### config.mk
export PLATFORM = ihp-sg13g2
export DESIGN_NAME = dmem_lsu
export DESIGN_NICKNAME = d
export VERILOG_FILES = /design/src/rtl/dmem_lsu_pkg.sv /design/src/rtl/dmem_lsu_align.sv /design/src/rtl/dmem_lsu.sv
export SDC_FILE = /design/constraint.sdc
export NUM_CORES = 1
export LEC_CHECK = 0
export BUFFER_PORTS_ARGS = -buffer_cell sg13g2_buf_2
export CAP_MARGIN = 20
export CORE_MARGIN = 25
export CORE_UTILIZATION = 57
export CTS_BUF_LIST = sg13g2_buf_4
export DETAILED_ROUTE_END_ITERATION = 8
export MAX_ROUTING_LAYER = Metal4
export PLACE_DENSITY = 0.92
export SYNTH_ARGS = -nofsm -noshare
export SYNTH_HDL_FRONTEND = slang
export SYNTH_SLANG_ARGS = --single-unit
### constraint.sdc
create_clock -name clk -period 4.5 [get_ports clk]
set_clock_uncertainty 0.2 [all_clocks]
set_input_delay 0.675 -clock clk [delete_from_list [all_inputs] [get_ports clk]]
set_output_delay 0.675 -clock clk [all_outputs]
set_load 0.05 [all_outputs]
### src/rtl/dmem_lsu_pkg.sv
// Shared definitions for the load/store unit: dmem size, access-size
// encodings, FSM states and the request fault check.
package dmem_lsu_pkg;

  // Default dmem size in bytes; last legal word address is MEM_BYTES_DMEM-4.
  localparam int MEM_BYTES_DMEM = 1024;

  // Access size encodings carried on req_size.
  localparam logic [1:0] SZ_B = 2'b00;
  localparam logic [1:0] SZ_H = 2'b01;
  localparam logic [1:0] SZ_W = 2'b10;
  localparam logic [1:0] SZ_X = 2'b11;

  // FSM states. IDLE is the only state in which a request is accepted.
  typedef enum logic [2:0] {
    S_IDLE    = 3'd0,
    S_LD_RD   = 3'd1,
    S_LD_DATA = 3'd2,
    S_ST_WR   = 3'd3,
    S_RMW_RD  = 3'd4,
    S_RMW_MRG = 3'd5,
    S_RMW_WR  = 3'd6
  } state_e;

  // A request faults on an illegal size, a misaligned half/word, or a word
  // address past the last legal word. Faulting requests never reach dmem.
  function automatic logic req_fault(input logic [1:0]  size,
                                     input logic [31:0] addr,
                                     input logic [31:0] last_word);
    logic f;
    f = 1'b0;
    if (size == SZ_X)                        f = 1'b1;
    if ((size == SZ_H) && addr[0])           f = 1'b1;
    if ((size == SZ_W) && (addr[1:0] != 2'b00)) f = 1'b1;
    if ({addr[31:2], 2'b00} > last_word)     f = 1'b1;
    return f;
  endfunction

endpackage

### src/rtl/dmem_lsu_align.sv
// Combinational lane logic: extracts and extends a load lane from a dmem
// word, and merges right-justified store data into a dmem word.
module lsu_align
  import dmem_lsu_pkg::*;
(
  input  logic [31:0] word,
  input  logic [1:0]  lane,
  input  logic [1:0]  size,
  input  logic        is_unsigned,
  input  logic [31:0] wdata,
  output logic [31:0] rdata,
  output logic [31:0] merged
);

  logic [7:0]  byte_sel;
  logic [15:0] half_sel;

  // Pick the addressed byte and half lanes (little-endian).
  always_comb begin
    byte_sel = word[7:0];
    case (lane)
      2'd0:    byte_sel = word[7:0];
      2'd1:    byte_sel = word[15:8];
      2'd2:    byte_sel = word[23:16];
      default: byte_sel = word[31:24];
    endcase
    half_sel = lane[1] ? word[31:16] : word[15:0];
  end

  // Sign- or zero-extend the selected lane; words pass straight through.
  always_comb begin
    rdata = word;
    case (size)
      SZ_B:    rdata = is_unsigned ? {24'h0, byte_sel}
                                   : {{24{byte_sel[7]}}, byte_sel};
      SZ_H:    rdata = is_unsigned ? {16'h0, half_sel}
                                   : {{16{half_sel[15]}}, half_sel};
      default: rdata = word;
    endcase
  end

  // Replace only the addressed lane; every other lane keeps the old word.
  always_comb begin
    merged = wdata;
    case (size)
      SZ_B: begin
        case (lane)
          2'd0:    merged = {word[31:8], wdata[7:0]};
          2'd1:    merged = {word[31:16], wdata[7:0], word[7:0]};
          2'd2:    merged = {word[31:24], wdata[7:0], word[15:0]};
          default: merged = {wdata[7:0], word[23:0]};
        endcase
      end
      SZ_H:    merged = lane[1] ? {wdata[15:0], word[15:0]}
                                : {word[31:16], wdata[15:0]};
      default: merged = wdata;
    endcase
  end

endmodule

### src/rtl/dmem_lsu.sv
// Load/store unit between the memory stage and a word-only dmem.
// Handshake: a request transfers on a rising edge where req_valid && req_ready;
// req_ready is high only in IDLE, so request inputs are ignored while busy.
// Each accepted request yields exactly one single-cycle resp_valid pulse,
// except when rst aborts it. Faulting requests respond without touching dmem.
module dmem_lsu
  import dmem_lsu_pkg::*;
#(
  parameter int MEM_BYTES = MEM_BYTES_DMEM
)(
  input  logic        clk,
  input  logic        rst,
  input  logic        req_valid,
  output logic        req_ready,
  input  logic        req_we,
  input  logic [1:0]  req_size,
  input  logic        req_unsigned,
  input  logic [31:0] req_addr,
  input  logic [31:0] req_wdata,
  output logic        resp_valid,
  output logic [31:0] resp_rdata,
  output logic        resp_err,
  output logic        dmem_write_en,
  output logic [31:0] dmem_addr,
  output logic [31:0] dmem_write_data,
  input  logic [31:0] dmem_read_data
);

  localparam logic [31:0] LAST_WORD = 32'(MEM_BYTES - 4);

  state_e      state_q, state_d;
  logic [1:0]  size_q;
  logic        uns_q;
  logic [31:0] addr_q;
  logic [31:0] wdata_q;
  logic        resp_valid_q;
  logic [31:0] resp_rdata_q;
  logic        resp_err_q;
  logic        accept;
  logic        fault;
  logic [31:0] ext_rdata;
  logic [31:0] merged_word;

  assign req_ready = (state_q == S_IDLE);
  assign accept    = req_valid && req_ready;
  assign fault     = req_fault(req_size, req_addr, LAST_WORD);

  assign dmem_addr       = {addr_q[31:2], 2'b00};
  assign dmem_write_data = wdata_q;
  assign resp_valid      = resp_valid_q;
  assign resp_rdata      = resp_rdata_q;
  assign resp_err        = resp_err_q;

  lsu_align u_align (
    .word        (dmem_read_data),
    .lane        (addr_q[1:0]),
    .size        (size_q),
    .is_unsigned (uns_q),
    .wdata       (wdata_q),
    .rdata       (ext_rdata),
    .merged      (merged_word)
  );

  // State register; reset forces IDLE so write_en drops immediately.
  always_ff @(posedge clk or posedge rst) begin
    if (rst) state_q <= S_IDLE;
    else     state_q <= state_d;
  end

  // Next state and the dmem write strobe.
  always_comb begin
    state_d       = state_q;
    dmem_write_en = 1'b0;
    case (state_q)
      S_IDLE: begin
        if (accept && !fault) begin
          if (!req_we)              state_d = S_LD_RD;
          else if (req_size == SZ_W) state_d = S_ST_WR;
          else                      state_d = S_RMW_RD;
        end
      end
      S_LD_RD:   state_d = S_LD_DATA;
      S_LD_DATA: state_d = S_IDLE;
      S_ST_WR: begin
        dmem_write_en = 1'b1;
        state_d       = S_IDLE;
      end
      S_RMW_RD:  state_d = S_RMW_MRG;
      S_RMW_MRG: state_d = S_RMW_WR;
      S_RMW_WR: begin
        dmem_write_en = 1'b1;
        state_d       = S_IDLE;
      end
      default:   state_d = S_IDLE;
    endcase
  end

  // Request capture at accept; wdata_q later holds the merged RMW word.
  always_ff @(posedge clk or posedge rst) begin
    if (rst) begin
      size_q  <= SZ_B;
      uns_q   <= 1'b0;
      addr_q  <= 32'h0;
      wdata_q <= 32'h0;
    end else if (accept) begin
      size_q  <= req_size;
      uns_q   <= req_unsigned;
      addr_q  <= req_addr;
      wdata_q <= req_wdata;
    end else if (state_q == S_RMW_MRG) begin
      wdata_q <= merged_word;
    end
  end

  // Response pulse; rdata/err hold their last values between pulses.
  always_ff @(posedge clk or posedge rst) begin
    if (rst) begin
      resp_valid_q <= 1'b0;
      resp_rdata_q <= 32'h0;
      resp_err_q   <= 1'b0;
    end else begin
      resp_valid_q <= 1'b0;
      if (accept && fault) begin
        resp_valid_q <= 1'b1;
        resp_rdata_q <= 32'h0;
        resp_err_q   <= 1'b1;
      end else if (state_q == S_LD_DATA) begin
        resp_valid_q <= 1'b1;
        resp_rdata_q <= ext_rdata;
        resp_err_q   <= 1'b0;
      end else if ((state_q == S_ST_WR) || (state_q == S_RMW_WR)) begin
        resp_valid_q <= 1'b1;
        resp_rdata_q <= 32'h0;
        resp_err_q   <= 1'b0;
      end
    end
  end

endmodule

### ihp-sg13g2_excerpts/config.mk
# Excerpt of ihp-sg13g2/config.mk
# The design's config.mk overrides what is set with ?=.
export DONT_USE_CELLS += \
sg13g2_lgcp_1 \
sg13g2_sighold \
sg13g2_slgcp_1 \
sg13g2_dfrbp_2
export MIN_ROUTING_LAYER    ?= Metal2
export MAX_ROUTING_LAYER    ?= Metal5
### ihp-sg13g2_excerpts/tech.lef
# Excerpt of ihp-sg13g2/lef/sg13g2_tech.lef
LAYER Metal1
  TYPE ROUTING ;
  DIRECTION HORIZONTAL ;
  PITCH 0.42 ;
  WIDTH 0.16 ;
END Metal1
LAYER Metal2
  TYPE ROUTING ;
  DIRECTION VERTICAL ;
  PITCH 0.48 ;
  WIDTH 0.20 ;
END Metal2
LAYER Metal3
  TYPE ROUTING ;
  DIRECTION HORIZONTAL ;
  PITCH 0.42 ;
  WIDTH 0.20 ;
END Metal3
LAYER Metal4
  TYPE ROUTING ;
  DIRECTION VERTICAL ;
  PITCH 0.48 ;
  WIDTH 0.20 ;
END Metal4
LAYER Metal5
  TYPE ROUTING ;
  DIRECTION HORIZONTAL ;
  PITCH 0.42 ;
  WIDTH 0.20 ;
END Metal5
# Excerpt of ihp-sg13g2/lef/sg13g2_stdcell.lef
SITE CoreSite
  CLASS CORE ;
  SIZE 0.48 BY 3.78 ;
END CoreSite
### ihp-sg13g2_excerpts/setRC.tcl
# Excerpt of ihp-sg13g2/setRC.tcl
# kohm/um and pF/um, for estimates until the routed wires are extracted.
set_layer_rc -layer Metal2 -resistance 2.53519E-03 -capacitance 1.69121E-04
set_layer_rc -layer Metal3 -resistance 1.54329E-03 -capacitance 1.82832E-04
set_layer_rc -layer Metal4 -resistance 6.31424E-04 -capacitance 1.66454E-04
set_layer_rc -layer Metal5 -resistance 6.84051E-04 -capacitance 8.57431E-05
set_wire_rc -signal -resistance 2.07259E-03 -capacitance 1.73072E-04
set_wire_rc -clock -resistance 2.48603E-03 -capacitance 1.44812E-04
### ihp-sg13g2_excerpts/cells.lib
/* Parts of the Liberty data used for synthesis and timing (excerpt, values as in the source). It
   holds, for a selection of cell families, the type with the most instances after synthesis of the
   first run. Some cells of the worst setup path after synthesis of the first run are included. Some
   of that path's arcs have their delay table, in full. Everything else is left out. */
/* ihp-sg13g2/lib/sg13g2_stdcell_typ_1p20V_25C.lib */
library (sg13g2_stdcell_typ_1p20V_25C) {
  delay_model : table_lookup;
  capacitive_load_unit (1,pf);
  leakage_power_unit : "1pW";
  time_unit : "1ns";
  voltage_unit : "1V";
  input_threshold_pct_fall : 50;
  input_threshold_pct_rise : 50;
  nom_temperature : 25;
  nom_voltage : 1.2;
  output_threshold_pct_fall : 50;
  output_threshold_pct_rise : 50;
  slew_lower_threshold_pct_fall : 20;
  slew_lower_threshold_pct_rise : 20;
  slew_upper_threshold_pct_fall : 80;
  slew_upper_threshold_pct_rise : 80;
  operating_conditions (sg13g2_stdcell_typ_1p20V_25C) {
    process : 1;
    temperature : 25;
    voltage : 1.2;
  }
  lu_table_template (TIMING_DELAY_7x7ds1) {
    variable_1 : input_net_transition;
    variable_2 : total_output_net_capacitance;
  }
  cell (sg13g2_a21oi_1) {
    area : 9.072;
    cell_leakage_power : 114.477;
    pin (Y) {
      direction : "output";
      function : "!((A1*A2)+B1)";
    }
    pin (A1) {
      direction : "input";
      capacitance : 0.00301392;
    }
    pin (A2) {
      direction : "input";
      capacitance : 0.00304949;
    }
    pin (B1) {
      direction : "input";
      capacitance : 0.00287829;
    }
  }
  cell (sg13g2_a21oi_2) {
    area : 14.5152;
    pin (Y) {
      direction : "output";
      function : "!((A1*A2)+B1)";
      timing () {
        related_pin : "A2";
        timing_sense : negative_unate;
        timing_type : combinational;
        cell_rise (TIMING_DELAY_7x7ds1) {
          index_1 ("0.0186, 0.0966, 0.174, 0.3294, 0.6408, 1.263, 2.5074");
          index_2 ("0.001, 0.0468, 0.078, 0.1296, 0.216, 0.36, 0.6");
          values ( \
            "0.0509954, 0.185723, 0.276053, 0.425305, 0.674506, 1.09062, 1.78287", \
            "0.0785486, 0.218856, 0.309313, 0.458601, 0.708429, 1.12431, 1.81796", \
            "0.0945351, 0.246691, 0.338073, 0.487466, 0.737381, 1.15398, 1.84574", \
            "0.115043, 0.29586, 0.39299, 0.545452, 0.796008, 1.21197, 1.90491", \
            "0.139365, 0.374467, 0.487033, 0.653668, 0.913164, 1.33236, 2.02566", \
            "0.166534, 0.485578, 0.62723, 0.82579, 1.11708, 1.55978, 2.26214", \
            "0.203125, 0.633946, 0.824522, 1.08217, 1.43557, 1.9471, 2.70491" \
          );
        }
      }
    }
    pin (A1) {
      direction : "input";
      capacitance : 0.00581304;
    }
    pin (A2) {
      direction : "input";
      capacitance : 0.00608028;
    }
    pin (B1) {
      direction : "input";
      capacitance : 0.00564011;
    }
  }
  cell (sg13g2_buf_1) {
    area : 7.2576;
    cell_leakage_power : 110.317;
    pin (X) {
      direction : "output";
      function : "A";
    }
    pin (A) {
      direction : "input";
      capacitance : 0.00226339;
    }
  }
  cell (sg13g2_buf_8) {
    area : 23.5872;
    pin (X) {
      direction : "output";
      function : "A";
      timing () {
        related_pin : "A";
        timing_sense : positive_unate;
        timing_type : combinational;
        cell_rise (TIMING_DELAY_7x7ds1) {
          index_1 ("0.0186, 0.0966, 0.174, 0.3294, 0.6408, 1.263, 2.5074");
          index_2 ("0.001, 0.1872, 0.312, 0.5184, 0.864, 1.44, 2.4");
          values ( \
            "0.0558704, 0.128711, 0.172578, 0.244419, 0.365035, 0.565099, 0.898737", \
            "0.0936785, 0.167695, 0.211413, 0.283443, 0.403843, 0.604508, 0.938082", \
            "0.118276, 0.194256, 0.23788, 0.309986, 0.430223, 0.630608, 0.964049", \
            "0.153844, 0.234287, 0.277558, 0.348997, 0.468887, 0.668695, 1.00243", \
            "0.202884, 0.292883, 0.335451, 0.406911, 0.526009, 0.725633, 1.05896", \
            "0.269509, 0.377137, 0.419155, 0.489546, 0.608051, 0.806617, 1.13888", \
            "0.359444, 0.487487, 0.536873, 0.606497, 0.725066, 0.923544, 1.25452" \
          );
        }
      }
    }
    pin (A) {
      direction : "input";
      capacitance : 0.00856578;
    }
  }
  cell (sg13g2_dfrbpq_1) {
    area : 48.9888;
    cell_leakage_power : 510.516;
    pin (Q) {
      direction : "output";
      function : "IQ";
    }
    pin (CLK) {
      direction : "input";
      capacitance : 0.00276968;
    }
    pin (D) {
      direction : "input";
      capacitance : 0.00141962;
    }
    pin (RESET_B) {
      direction : "input";
      capacitance : 0.00508666;
    }
    ff (IQ,IQN) {
      clear : "RESET_B'";
      clocked_on : "CLK";
      next_state : "D";
    }
  }
  cell (sg13g2_mux2_1) {
    area : 18.144;
    cell_leakage_power : 246.339;
    pin (X) {
      direction : "output";
      function : "(!S*A0)+(S*A1)";
    }
    pin (A0) {
      direction : "input";
      capacitance : 0.00278055;
    }
    pin (A1) {
      direction : "input";
      capacitance : 0.00288461;
    }
    pin (S) {
      direction : "input";
      capacitance : 0.00505031;
    }
  }
  cell (sg13g2_nand2_1) {
    area : 7.2576;
    cell_leakage_power : 81.2456;
    pin (Y) {
      direction : "output";
      function : "!(A*B)";
    }
    pin (A) {
      direction : "input";
      capacitance : 0.00288593;
    }
    pin (B) {
      direction : "input";
      capacitance : 0.00297812;
    }
  }
  cell (sg13g2_nor4_2) {
    area : 21.7728;
    pin (Y) {
      direction : "output";
      function : "!(A+B+C+D)";
      timing () {
        related_pin : "A";
        timing_sense : negative_unate;
        timing_type : combinational;
        cell_rise (TIMING_DELAY_7x7ds1) {
          index_1 ("0.0186, 0.0966, 0.174, 0.3294, 0.6408, 1.263, 2.5074");
          index_2 ("0.001, 0.0468, 0.078, 0.1296, 0.216, 0.36, 0.6");
          values ( \
            "0.111204, 0.386114, 0.570494, 0.875226, 1.38517, 2.23498, 3.65122", \
            "0.13666, 0.41212, 0.597162, 0.9026, 1.41326, 2.26325, 3.67965", \
            "0.153314, 0.431654, 0.616906, 0.92241, 1.43355, 2.28362, 3.69974", \
            "0.175937, 0.465974, 0.651832, 0.95763, 1.47227, 2.31937, 3.73643", \
            "0.202236, 0.523651, 0.715443, 1.02435, 1.53574, 2.3867, 3.80406", \
            "0.226634, 0.61119, 0.819002, 1.14323, 1.66535, 2.51877, 3.93516", \
            "0.251214, 0.738489, 0.981652, 1.3404, 1.89618, 2.77534, 4.20275" \
          );
        }
      }
    }
    pin (A) {
      direction : "input";
      capacitance : 0.00575888;
    }
    pin (B) {
      direction : "input";
      capacitance : 0.00571716;
    }
    pin (C) {
      direction : "input";
      capacitance : 0.00567206;
    }
    pin (D) {
      direction : "input";
      capacitance : 0.00553397;
    }
  }
}
# [After elaboration in Yosys (flattened, before gate mapping)]
# Index checks and enable logic that the tools add are counted.
[word_totals] output_inout_bits=100 input_bits=103 reg_bits=104 mem_bits_ro=0 mem_bits_rw=0 latch_bits=0 n_memories=0
[classes] n_eq_ne=15 n_bitwise=0 div=0 n_mul=0 muxes=28 reduce_logical=18 addsub=0 n_shift=0 n_lt_le_gt_ge=1
[ops] op="two-way mux 32 bit" n=8
[ops] op="case mux 32 bit (2 select lines)" n=2
[ops] op="case mux 32 bit (3 select lines)" n=1
[ops] op="> comparator 32 x 10 -> 1 bit (second input constant)" n=1
[ops] op="case mux 8 bit (3 select lines)" n=1
[ops] op="two-way mux 16 bit" n=1
[ops] op="case mux 3 bit (4 select lines)" n=1
[ops] op="two-way mux 1 bit" n=11
[ops] op="== test 3 bit (second input constant)" n=3
[ops] op="two-way mux 3 bit" n=3
[ops] op="== test 2 x 1 -> 1 bit (second input constant)" n=3
[ops] op="== test 2 bit (second input constant)" n=3
[ops] op="== test 3 x 2 -> 1 bit (second input constant)" n=2
[ops] op="!= test 3 bit (second input constant)" n=2
[ops] op="nonzero test 3 bit" n=2
[ops] op="logical AND 1 bit" n=5
[ops] op="logical NOT 2 bit" n=2
[ops] op="AND reduction 4 bit" n=1
[ops] op="nonzero test 2 bit" n=2
[ops] op="== test 3 x 1 -> 1 bit (second input constant)" n=1
[ops] op="logical NOT 3 bit" n=1
[ops] op="AND reduction 3 bit" n=1
[ops] op="!= test 2 x 1 -> 1 bit (second input constant)" n=1
[ops] op="AND reduction 2 bit" n=1
[ops] op="3 further kinds" n=3

# [Longest topological paths before layout]
# Gate-level depths: netlist of the first run.
[depth] ltp_word=9 depth_mapped=8

# [Hierarchy]
# A second synthesis of the first run with hierarchy kept.
[unflattened] hier_cells=694 area_unflattened_um2=11887.2
[by_module_without_submodules] mod="dmem_lsu" area_each_um2=9515.3 cells_each=476 instances=1
[by_module_without_submodules] mod="lsu_align" area_each_um2=2371.8 cells_each=218 instances=1

# [Worst setup path after synthesis of the first run]
# OpenSTA, ideal clock, no wires.
[synth_timing] kind="in2reg" startpoint="input port req_addr[31]" endpoint="register resp_rdata_q[0], in the netlist resp_rdata[0]" stages=6 t_arrival_ns=1.506 n_path_buf=1 required_time_ns=4.182 slack_ns=2.676 setup_ns=0.118 path_cell_list="nor4_2 > nand4_1 > or3_1 > a21oi_2 > buf_8 > a21o_1"
[synth_between] elab_chain_cells=4
[synth_rtl] item="start: declaration" line="dmem_lsu.sv:18" source="input logic [31:0] req_addr,"
[synth_rtl] item="> comparator 32 x 10 -> 1 bit (*)" line="dmem_lsu_pkg.sv:35" source="if ({addr[31:2], 2'b00} > last_word) f = 1'b1;"
[synth_rtl] item="two-way mux 1 bit (*)" line="dmem_lsu_pkg.sv:35"
[synth_rtl] item="logical AND 1 bit (*)" line="dmem_lsu.sv:123" source="if (accept && fault) begin"
[synth_rtl] item="nonzero test 3 bit (no source line) / two-way mux 32 bit (equally long branches)"
[synth_rtl] item="end signal: assignment" line="dmem_lsu.sv:129" source="resp_rdata_q <= ext_rdata;"
[synth_rtl] item="end: declaration" line="dmem_lsu.sv:37" source="logic [31:0] resp_rdata_q;"
# Every way passes the cells marked *; elsewhere a longest branch is shown, timed or not.
# A chain may end at the register's enable or synchronous reset.

# [Worst setup path after layout of the first run]
[layout_timing] startpoint="input port req_addr[31]" endpoint="register resp_rdata_q[21], in the netlist resp_rdata[21]"
# The elaborated chain is that of the path after synthesis.

# [The excerpt's cells in the synthesized netlist of the first run]
[synth_cells_by_type] cell_type="dfrbpq_1" n=104 total_area_um2=5094.8
[synth_cells_by_type] cell_type="nand2_1" n=72 total_area_um2=522.5
[synth_cells_by_type] cell_type="a21oi_1" n=65 total_area_um2=589.7
[synth_cells_by_type] cell_type="buf_1" n=56 total_area_um2=406.4
[synth_cells_by_type] cell_type="mux2_1" n=43 total_area_um2=780.2
[synth_cells_by_type] cell_type="buf_8" n=4 total_area_um2=94.3
[synth_cells_by_type] cell_type="nor4_2" n=3 total_area_um2=65.3
[synth_cells_by_type] cell_type="a21oi_2" n=1 total_area_um2=14.5
[synth_cells_by_type] cell_type="other types (25)" n=285 total_area_um2=2773.3
[synth_cells_by_type] cell_type="all cells" n=633 total_area_um2=10341.1

# [Slew, load and delay along the worst setup path after synthesis of the first run]
# OpenSTA, ideal clock, no wires.
[synth_path_start] kind="in2reg" input_arrival_ns=0.6750
[synth_path_arcs] cell_type="nor4_2" arc="A to Y" edge_in_out="fall to rise" input_transition_ns=0.0000 load_cap_pF=0.0031 arc_delay_ns=0.1179 out_arrival_ns=0.7929
[synth_path_arcs] cell_type="nand4_1" arc="D to Y" edge_in_out="rise to fall" input_transition_ns=0.0886 load_cap_pF=0.0054 arc_delay_ns=0.1421 out_arrival_ns=0.9349
[synth_path_arcs] cell_type="or3_1" arc="B to X" edge_in_out="fall to fall" input_transition_ns=0.1056 load_cap_pF=0.0118 arc_delay_ns=0.1952 out_arrival_ns=1.1302
[synth_path_arcs] cell_type="a21oi_2" arc="A2 to Y" edge_in_out="fall to rise" input_transition_ns=0.0610 load_cap_pF=0.0318 arc_delay_ns=0.1587 out_arrival_ns=1.2889
[synth_path_arcs] cell_type="buf_8" arc="A to X" edge_in_out="rise to rise" input_transition_ns=0.1571 load_cap_pF=0.0286 arc_delay_ns=0.1241 out_arrival_ns=1.4130
[synth_path_arcs] cell_type="a21o_1" arc="A2 to X" edge_in_out="rise to rise" input_transition_ns=0.0340 load_cap_pF=0.0014 arc_delay_ns=0.0926 out_arrival_ns=1.5055
[synth_path_end] t_arrival_ns=1.5055 required_time_ns=4.1817 slack_ns=2.6762

==> run summary, run 1 <==
compound-gate portion of the synthesized area = 0.1750
Critical Path Most Common Cell = buf_1
post-place setup slack = 2.127 ns
Worst path max stage delay = 0.25 ns
Lkg Pwr = 428.7 nW
Slew headroom = 0.7816
nets@finish = 938
hpwl dp = 23,610 um
Total GRT Usage = 0.1501
Routed Wire Length = 27,740 um
Data required, critical path = 4.48 ns
Setup violations, final = 0
final setup TNS = 0 ns
RSZ-0062 raised after global routing = false
critical path fanouts, max = 8
number of fill cells in the layout = 821
max-cap violations = 0
H-tree Lvls = 4
main combinational cell family by area after synthesis = compound AO/OA/AOI/OAI gates
grt ovf = 0
vias in the first global route = 5,351
hold crit path type = reg -> reg
chip width = 184.7 um
clock share of power = 0.165
layout cell share with drive strength beyond 1 = 0.2771
pins over their fanout limit = 1
highest clock rate = 470.0 MHz
Final GP Congestion = 0.7296
Antenna diodes = 0
most common flop cell mapped by yosys = dfrbpq_1
Final Cycle Share = 0.4728
port bufs = 200
CTS sink cnt = 104
sequential power share = 0.651
Hold-fix buffers, CTS = 0
XOR/XNOR share of the synthesized area = 0.001404
Synth top area share = 0.4927
row count = 35
Cells after Synth = 633
P&R area growth vs syn = 17.90%
Clock transition at path regs = 0.05 ns
Worst-Margin Slew = 0.5476 ns
Die Area = 34,110 um^2
Final Max Tran Viols = 0
post-route minimum period = 2.128 ns
mux contribution to synthesized area = 0.07738
Core ar. = 17,720 um^2
Setup WS post-layout = 2.372 ns
Worst-Skew Late Latency = 0.30 ns
Clock Tree Buf Depth = 2
Startpoint Class = input port
Data arrival, critical path = 2.10 ns
status = finished with violations
synth cell count leaders = 104 x dfrbpq_1, 72 x nand2_1, 65 x a21oi_1
Core Util, Final = 0.6882
Seq cells post-synth = 104
Synth cell types = 33
largest net degree at the start of global routing = 17
io pins = 203
count leader, synth = dfrbpq_1
Initial Util = 0.5837
Routed Antenna Nets = 0
antenna violations before repair = 0
VDD IR-drop max = 2507 uV
Root Buffer = buf_4
first-pass GRT wire length = 40,630 um
sw frac = 0.2306
Slowest cell on crit path = or3_1
Resized Gates After CTS = 0
synthesized area per cell = 16.34 um^2
CP Cell Sequence = buf_2 -> nor4_2 -> nand4_1 -> or3_1 -> a21oi_2 -> buf_1 -> buf_1 -> a21o_1
die height = 184.7 um
kind of critical path = in -> reg
initial DRC count = 499
failing checks = max-fanout violations
number of post-CTS setup repair buffers = 0
drt pass-1 iters = 7
Syn. warnings = 1
Mapped Area = 10,340 um^2
Fin. Hold Viols = 0
Crit. End Element = flip-flop
Via density = 6.490
sequential-to-total area share from yosys stat = 0.4927
Cell Int Power = 0.001575 W
Pwr Density = 167.9 nW/um^2
CTS tree = built
total CTS buffers = 17
power share of the combinational group = 0.185
post-route insts no fill = 841
NetSw = 0.0004721 W
Post-Place Cells = 816
Post-route DRC = 0
routed wire length per instance = 32.99 um
vias = 5,458
post-synth top area cell = dfrbpq_1
Area contributors post-synth = dfrbpq_1 49%, mux2_1 7.5%, a21oi_1 5.7%
Tap Count = 0
Simple-Gate Fraction of Synth Area = 0.1723
[cell type report]
cell class	instances	area, um^2	share of cell area
timing repair buffer	263	2272	0.1863
tie	2	14.52	0.001190
clock inverter	8	43.55	0.003571
inverter	21	114.3	0.009375
multi-input combinational	426	4407	0.3615
sequential	104	5095	0.4179
clock buffer	17	246.8	0.02024
[power by group through the flow]
stage | combinational (W) | clock, W | sequential [W]
after floorplan | 0.000211 | 0 | 0.00139
after global placement | 0.000361 | 0 | 0.00134
after detailed placement | 0.000373 | 0 | 0.00135
after CTS | 0.000374 | 0.000344 | 0.00133
after global routing | 0.000402 | 0.000374 | 0.00134
final | 0.000378 | 0.000337 | 0.00133
[cell families (layout without fill, tap and decap cells)]
group / count (synthesis) / after routing
multiplexers: 44 / 44
flip-flops: 104 / 104
other: 1 / 2
XOR/XNOR: 1 / 1
buffers and inverters: 102 / 309
AND/OR/NAND/NOR: 205 / 205
AO/OA/AOI/OAI: 176 / 176
[state kept, by name, summed over array words and instances (netlist names)]
name	flops
resp_valid	1
resp_err	1
state_q	3
resp_rdata	32
dmem_write_data	32
size_q	2
addr_q	32
uns_q	1
[stage by stage]
stage	instance area [um^2]	hold slack, ns	power [W]
after floorplan	10350	0.09703	0.001603
after global placement	11900	0.07529	0.001706
after detailed placement	11900	0.07735	0.001720
after CTS	12190	0.09169	0.002049
after global routing	12190	0.1150	0.002112
final	12190	0.09508	0.002047
[layer usage]
metal   track usage  wire length [um]
Metal2       0.2837             14430
Metal5            -                 0
Metal3       0.1595             11830
Metal4     0.004505              1472
[cells in the final DEF, fill, tap and decap left out, types with 28 or more instances in the layout]
master	instances
mux2_1	43
buf_2	200
a21oi_1	65
nand2_1	72
buf_1	63
a21o_1	36
dfrbpq_1	104
nor2_1	40
inv_1	29
o21ai_1	43
nand2b_1	28
[critical path, delay by kind of cell]
kind                   cells  cell delay (ns)
AND/OR/NAND/NOR            3             0.65
buffers and inverters      3             0.45
AO/OA/AOI/OAI              2             0.34
[final timing paths]
| check | startpoint | endpoint | slack (ns) | cells after the start |
|---|---|---|---|---|
| worst max-delay path | req_addr[31] | resp_rdata[21] | 2.37 | 8 |
| worst min-delay path | dmem_write_data[22] | dmem_write_data[22] | 0.1 | 2 |
| worst max register to register | state_q[1] | resp_rdata[20] | 2.76 | 8 |
| worst min register to register | dmem_write_data[22] | dmem_write_data[22] | 0.1 | 2 |
| max in group asynchronous | rst | resp_rdata[21] | 2.80 | 5 |
| min in group asynchronous | rst | state_q[2] | 0.53 | 2 |
(Power assumes the default switching activity.)
==> run 2: changes to the inputs <==
--- a/config.mk
+++ b/config.mk
@@ -8,11 +8,11 @@
 export BUFFER_PORTS_ARGS = -buffer_cell sg13g2_buf_2
 export CAP_MARGIN = 20
 export CORE_MARGIN = 25
-export CORE_UTILIZATION = 57
+export CORE_UTILIZATION = 48
 export CTS_BUF_LIST = sg13g2_buf_4
 export DETAILED_ROUTE_END_ITERATION = 8
 export MAX_ROUTING_LAYER = Metal4
-export PLACE_DENSITY = 0.92
+export PLACE_DENSITY = 0.82
 export SYNTH_ARGS = -nofsm -noshare
 export SYNTH_HDL_FRONTEND = slang
 export SYNTH_SLANG_ARGS = --single-unit
==> constraint.sdc (replaced) <==
create_clock -name clk -period 1.9 [get_ports clk]
set_clock_uncertainty 0.2 [all_clocks]
set_input_delay 0.285 -clock clk [delete_from_list [all_inputs] [get_ports clk]]
set_output_delay 0.285 -clock clk [all_outputs]
set_load 0.05 [all_outputs]
==> run summary, run 2 (synthesis gave the netlist of run 1 again) <==
critical path fanouts, max = 7 (-1)
largest net degree at the start of global routing = 17 (unchanged)
Antenna diodes = 0 (unchanged)
failing checks = max-fanout violations
Critical Path Most Common Cell = buf_2
Slew headroom = 0.7668 (-0.01478)
Data required, critical path = 1.88 ns (-2.60 ns)
vias = 5,734 (+5.1%)
first-pass GRT wire length = 43,580 um (+7.3%)
most common cell after layout, fill and taps aside = buf_2
Final Cycle Share = 0.9403
Worst-Margin Slew = 0.5847 ns (+0.03706 ns)
pins over their fanout limit = 1 (unchanged)
status = finished with violations
P&R area growth vs syn = 30.84%
Data arrival, critical path = 1.77 ns (-0.33 ns)
Startpoint Class = input port
routed wire length per instance = 32.72 um (-0.82%)
chip width = 196.8 um (+6.5%)
die height = 196.8 um (+6.5%)
Total GRT Usage = 0.1399 (-0.01019)
vias in the first global route = 5,801 (+8.4%)
kind of critical path = in -> reg
layout cell share with drive strength beyond 1 = 0.2709 (-0.006195)
nets@finish = 1,020 (+8.7%)
hpwl dp = 22,470 um (-4.8%)
Crit. End Element = flip-flop
final setup TNS = 0 ns (unchanged)
Clock transition at path regs = 0.06 ns (about the same)
Via density = 6.212 (-4.3%)
hold crit path type = in -> reg
Final GP Congestion = 0.7140 (-2.1%)
CP top delay family = buffers and inverters
hold depth = 3 (+1)
Root Buffer = buf_4
CP Depth = 9 (+1)
Worst path max stage delay = 0.37 ns (+0.12 ns)
Pwr Density = 369.4 nW/um^2 (+120%)
max-cap violations = 0 (unchanged)
H-tree Lvls = 4 (unchanged)
Worst-Skew Late Latency = 0.31 ns (about the same)
Final Instance Area = 13,530 um^2 (+11%)
highest clock rate = 559.8 MHz
io pins = 203 (unchanged)
VDD IR-drop max = 10,410 uV (+320%)
port bufs = 200 (unchanged)
antenna violations before repair = 0 (unchanged)
Die Area = 38,720 um^2 (+14%)
CTS tree = built
Routed Antenna Nets = 0 (unchanged)
Post-route DRC = 0 (unchanged)
placed cell areas = 12,030 um^2 (+1.0%)
Setup violations, final = 0 (unchanged)
Routed Wire Length = 30,200 um (+8.9%)
RSZ-0062 raised after global routing = false
Lkg Pwr = 566.7 nW (+32%)
CP Cell Sequence = dlygate4sd3_1 -> buf_2 -> nor4_2 -> nand4_1 -> or3_1 -> a21oi_2 -> buf_8 -> buf_2 -> a21o_1
Final Max Tran Viols = 0 (unchanged)
Fin. Hold Viols = 0 (unchanged)
drt pass-1 iters = 5 (-2)
Slowest cell on crit path = dlygate4sd3_1
initial DRC count = 410 (-18%)
row count = 38 (+8.6%)
most frequent cells in the layout = 209 x buf_2, 104 x dfrbpq_1, 72 x nand2_1, 71 x dlygate4sd3_1, 65 x a21oi_1
Initial Util = 0.4934 (-0.09030)
grt ovf = 0 (unchanged)
Buf/Inv on CP = 4 (+1)
Clock Tree Buf Depth = 2 (unchanged)
post-route minimum period = 1.786 ns
Core ar. = 20,960 um^2 (+18%)
Register-to-Register Path Depth = 8 (unchanged)
Tap Count = 0 (unchanged)
CTS sink cnt = 104 (unchanged)
total CTS buffers = 17 (unchanged)
## run 2: final timing paths
path,start,end,slack (ns)
setup / recovery,req_addr[20],resp_rdata[10],0.11
hold / removal,req_wdata[22],dmem_write_data[22],0.02
setup reg to reg,addr_q[0],dmem_write_data[3],0.14
hold reg to reg,dmem_write_data[19],dmem_write_data[19],0.09
max in group asynchronous,rst,resp_rdata[9],0.97
min in group asynchronous,rst,dmem_write_data[14],0.13
## run 2: worst register-to-register path, delay by kind of cell, from the launching register on
kind	cells	stage delay, ns
buffers and inverters	3	0.68
and+or+nand+nor	3	0.34
DFF	1	0.25
AOI/OAI and AO/OA	2	0.18
## run 2: where the power goes
part | total [W] | internal (W) | switching (W)
logic | 0.000997 | 0.000400 | 0.000597
registers | 0.00315 | 0.00308 | 0.0000743
clock network | 0.000851 | 0.000341 | 0.000509
total | 0.00500 | 0.00382 | 0.00118
## run 2: layer usage
layer   vias up  global-route usage  wire length, um
Metal5        -                   -                0
Metal1     2792                   -                -
Metal2     2705              0.2647            15910
Metal4        0            0.003644             1792
Metal3      237              0.1489            12490
## run 2: timing repair
action / CTS / global route
hold buffers: 65 / 6
endpoints found under the setup margin: 0 / 19
setup buffers: 0 / 3
hold endpoints to repair: 59 / 6
gates resized for setup: 0 / 1
## run 2: area by class of cell
type                            instances  area [um^2]
Clock buffer                           17        246.8
Clock inverter                          8        43.55
Fill cell                            1022         7428
Inverter                               21        116.1
Multi-Input combinational cell        426         4409
Sequential cell                       104         5095
Tie cell                                2        14.52
Timing Repair Buffer                  345         3607
## run 2: per-stage QoR
stage | worst slack [ns] | power, W | cells | util | hold WS (ns)
after global routing | 0.02415 | 0.005156 | 923 | 0.6456 | 0.005932
after detailed placement | 0.1600 | 0.004071 | 824 | 0.5738 | 0.07633
after global placement | 0.1549 | 0.004061 | 824 | 0.5738 | 0.07259
after floorplan | 0.2972 | 0.003786 | 634 | - | 0.09703
after CTS | 0.06348 | 0.004973 | 914 | 0.6382 | 0.0002736
final | 0.1135 | 0.004999 | 923 | 0.6456 | 0.02059
==> run 3: changes to the inputs <==
--- a/config.mk
+++ b/config.mk
@@ -5,6 +5,7 @@
 export SDC_FILE = /design/constraint.sdc
 export NUM_CORES = 1
 export LEC_CHECK = 0
+export ABC_AREA = 1
 export BUFFER_PORTS_ARGS = -buffer_cell sg13g2_buf_2
 export CAP_MARGIN = 20
 export CORE_MARGIN = 25
==> run summary, run 3 <==
post-route minimum period = 1.703 ns (-0.08350 ns)
chip width = 198.0 um (+0.60%)
antenna violations before repair = 0 (unchanged)
H-tree Lvls = 4 (unchanged)
post-synth top area cell = dfrbpq_1
Total GRT Usage = 0.1390 (-0.0008873)
Crit. End Element = flip-flop
Die Area = 39,190 um^2 (+1.2%)
Fin. Hold Viols = 0 (unchanged)
sequential-to-total area share from yosys stat = 0.4849 (-0.007797)
total CTS buffers = 17 (unchanged)
kind of critical path = in -> reg
Post-Place Cells = 911 (+11%)
count leader, synth = nand2_1
XOR/XNOR share of the synthesized area = 0 (-0.001404)
P&R area growth vs syn = 28.35%
Setup WS post-layout = 0.1970 ns (+0.08350 ns)
Lkg Pwr = 574.8 nW (+1.4%)
Final GP Congestion = 0.7170 (+0.42%)
mux contribution to synthesized area = 0.05008 (-0.02730)
final setup TNS = 0 ns (unchanged)
Final Max Tran Viols = 0 (unchanged)
nets@finish = 1,096 (+7.5%)
vias in the first global route = 5,887 (+1.5%)
Startpoint Class = input port
status = finished with violations
Post-route DRC = 0 (unchanged)
Antenna diodes = 0 (unchanged)
hold crit path type = in -> reg
Routed Antenna Nets = 0 (unchanged)
drt pass-1 iters = 4 (-1)
Clock transition at path regs = 0.05 ns (about the same)
RSZ-0062 raised after global routing = false
critical path fanouts, max = 8 (+1)
synth cell count leaders = 132 x nand2_1, 104 x dfrbpq_1, 63 x inv_1
pins over their fanout limit = 1 (unchanged)
Initial Util = 0.4965 (+0.003064)
compound-gate portion of the synthesized area = 0.1326 (-0.04237)
layout cell share with drive strength beyond 1 = 0.2593 (-0.01160)
Final Cycle Share = 0.8963 (-0.04395)
post-route insts no fill = 999 (+8.2%)
sequential power share = 0.634 (+0.004)
number of post-CTS setup repair buffers = 0 (unchanged)
post-place setup slack = 0.2796 ns (+0.1196 ns)
Core ar. = 21,170 um^2 (+0.99%)
CTS sink cnt = 104 (unchanged)
CTS tree = built
Simple-Gate Fraction of Synth Area = 0.2233 (+0.05098)
port bufs = 200 (unchanged)
Tap Count = 0 (unchanged)
sw frac = 0.2390 (+0.002801)
Pwr Density = 368.2 nW/um^2 (-0.33%)
Seq cells post-synth = 104 (unchanged)
initial DRC count = 411 (+0.24%)
clock share of power = 0.168 (-0.002)
Worst-Margin Slew = 0.5000 ns (-0.08467 ns)
max-cap violations = 0 (unchanged)
most frequent cells in the layout = 204 x buf_2, 132 x nand2_1, 104 x dfrbpq_1, 74 x buf_1, 70 x inv_1
NetSw = 0.001187 W (+0.53%)
Via density = 5.878 (-5.4%)
Root Buffer = buf_4
most common flop cell mapped by yosys = dfrbpq_1
largest net degree at the start of global routing = 17 (unchanged)
synthesized area per cell = 14.93 um^2 (-8.6%)
Area contributors post-synth = dfrbpq_1 48%, nand2_1 9.1%, nand3_1 5.2%
Setup violations, final = 0 (unchanged)
highest clock rate = 587.2 MHz (+4.9%)
Clock Tree Buf Depth = 2 (unchanged)
Cell Int Power = 0.003779 W (-1.0%)
Cells after Synth = 704 (+11%)
Data arrival, critical path = 1.68 ns (-0.09 ns)
Synth top area share = 0.4849 (-0.007797)
hpwl dp = 24,090 um (+7.2%)
Data required, critical path = 1.88 ns (about the same)
power share of the combinational group = 0.199 (about the same)
most common cell after layout, fill and taps aside = buf_2
Worst-Skew Late Latency = 0.31 ns (about the same)
Mapped Area = 10,510 um^2 (+1.6%)
first-pass GRT wire length = 43,770 um (+0.43%)
final hold slack = 0.01258 ns (-0.008012 ns)
Routed Wire Length = 29,980 um (-0.72%)
Syn. warnings = 1 (unchanged)
Synth cell types = 27 (-18%)
failing checks = max-fanout violations
io pins = 203 (unchanged)
Slew headroom = 0.8006 (+0.03377)
routed wire length per instance = 30.01 um (-8.3%)
row count = 38 (unchanged)
vias = 5,872 (+2.4%)
grt ovf = 0 (unchanged)
die height = 198.0 um (+0.60%)
main combinational cell family by area after synthesis = simple AND/OR/NAND/NOR gates
VDD IR-drop max = 13,160 uV (+27%)
-- run 3: cell types whose count changed after synthesis, moves of 17 or more --
| cell | previous run | this run |
|---|---|---|
| a22oi_1 | 25 | 42 |
| a21o_1 | 36 | 1 |
| nand3_1 | 9 | 60 |
| nand2_1 | 72 | 132 |
| nand2_2 | 3 | 26 |
| inv_1 | 21 | 63 |
| nand2b_1 | 28 | 5 |
-- run 3: final timing paths --
check | from | endpoint | slack [ns] | depth (start not counted)
max in group asynchronous | rst | addr_q[17] | 0.89 | 4
worst min register to register | resp_rdata[4] | resp_rdata[4] | 0.10 | 2
worst min-delay path | req_wdata[0] | dmem_write_data[0] | 0.01 | 3
worst max register to register | addr_q[1] | resp_rdata[12] | 0.22 | 11
worst max-delay path | req_addr[14] | resp_rdata[30] | 0.20 | 11
min in group asynchronous | rst | addr_q[7] | 0.07 | 2
-- run 3: cell type report --
| type | count | area [um^2] |
|---|---|---|
| Clock inverter | 8 | 43.55 |
| Multi-Input combinational cell | 459 | 4267 |
| Sequential cell | 104 | 5095 |
| Tie cell | 2 | 14.52 |
| Fill cell | 1070 | 7679 |
| Clock buffer | 17 | 246.8 |
| Inverter | 67 | 381.0 |
| Timing Repair Buffer | 342 | 3440 |
-- run 3: critical path, cell delays in order --
cell and delay, ns:
dlygate4sd3_1 0.37, buf_2 0.09, nor2_1 0.08, nand2_1 0.09
nor2_1 0.07, nand2_1 0.08, o21ai_1 0.10, buf_2 0.15
buf_1 0.18, nand3_1 0.12, nand2_1 0.06
-- run 3: what timing repair did --
item	in CTS	in global routing
resized for setup	0	0
endpoints found under the hold margin	60	2
hold buffers	61	2
-- run 3: metrics by stage --
step           cell area, um^2  power, W    util
2_1_floorplan            10520  0.003789       -
3_3_place_gp             12170  0.004060  0.5749
3_5_place_dp             12170  0.004078  0.5749
4_1_cts                  13460  0.004963  0.6357
5_1_grt                  13490  0.005130  0.6372
6_report                 13490  0.004966  0.6372
-- run 3: per-layer routing --
layer | vias to the layer above | global-route usage | part of all wire | routed length (um)
Metal5 | - | - | 0 | 0
Metal4 | 0 | 0.006665 | 0.053 | 1583
Metal3 | 226 | 0.1502 | 0.43 | 12750
Metal2 | 2669 | 0.2571 | 0.52 | 15650
Metal1 | 2977 | - | - | -
-- run 3: logic make-up after synthesis --
| family | Yosys count |
|---|---|
| muxes | 29 |
| and+or+nand+nor | 285 |
| AOI/OAI and AO/OA | 145 |
| DFF | 104 |
| buffers and inverters | 140 |
| other | 1 |
-- run 3: power by group through the flow --
stage	clock [W]	sequential, W	combinational [W]
6_report	0.000834	0.00315	0.000986
5_1_grt	0.000923	0.00315	0.00106
4_1_cts	0.000844	0.00314	0.000976
3_5_place_dp	0	0.00318	0.000897
2_1_floorplan	0	0.00329	0.000498
3_3_place_gp	0	0.00318	0.000881
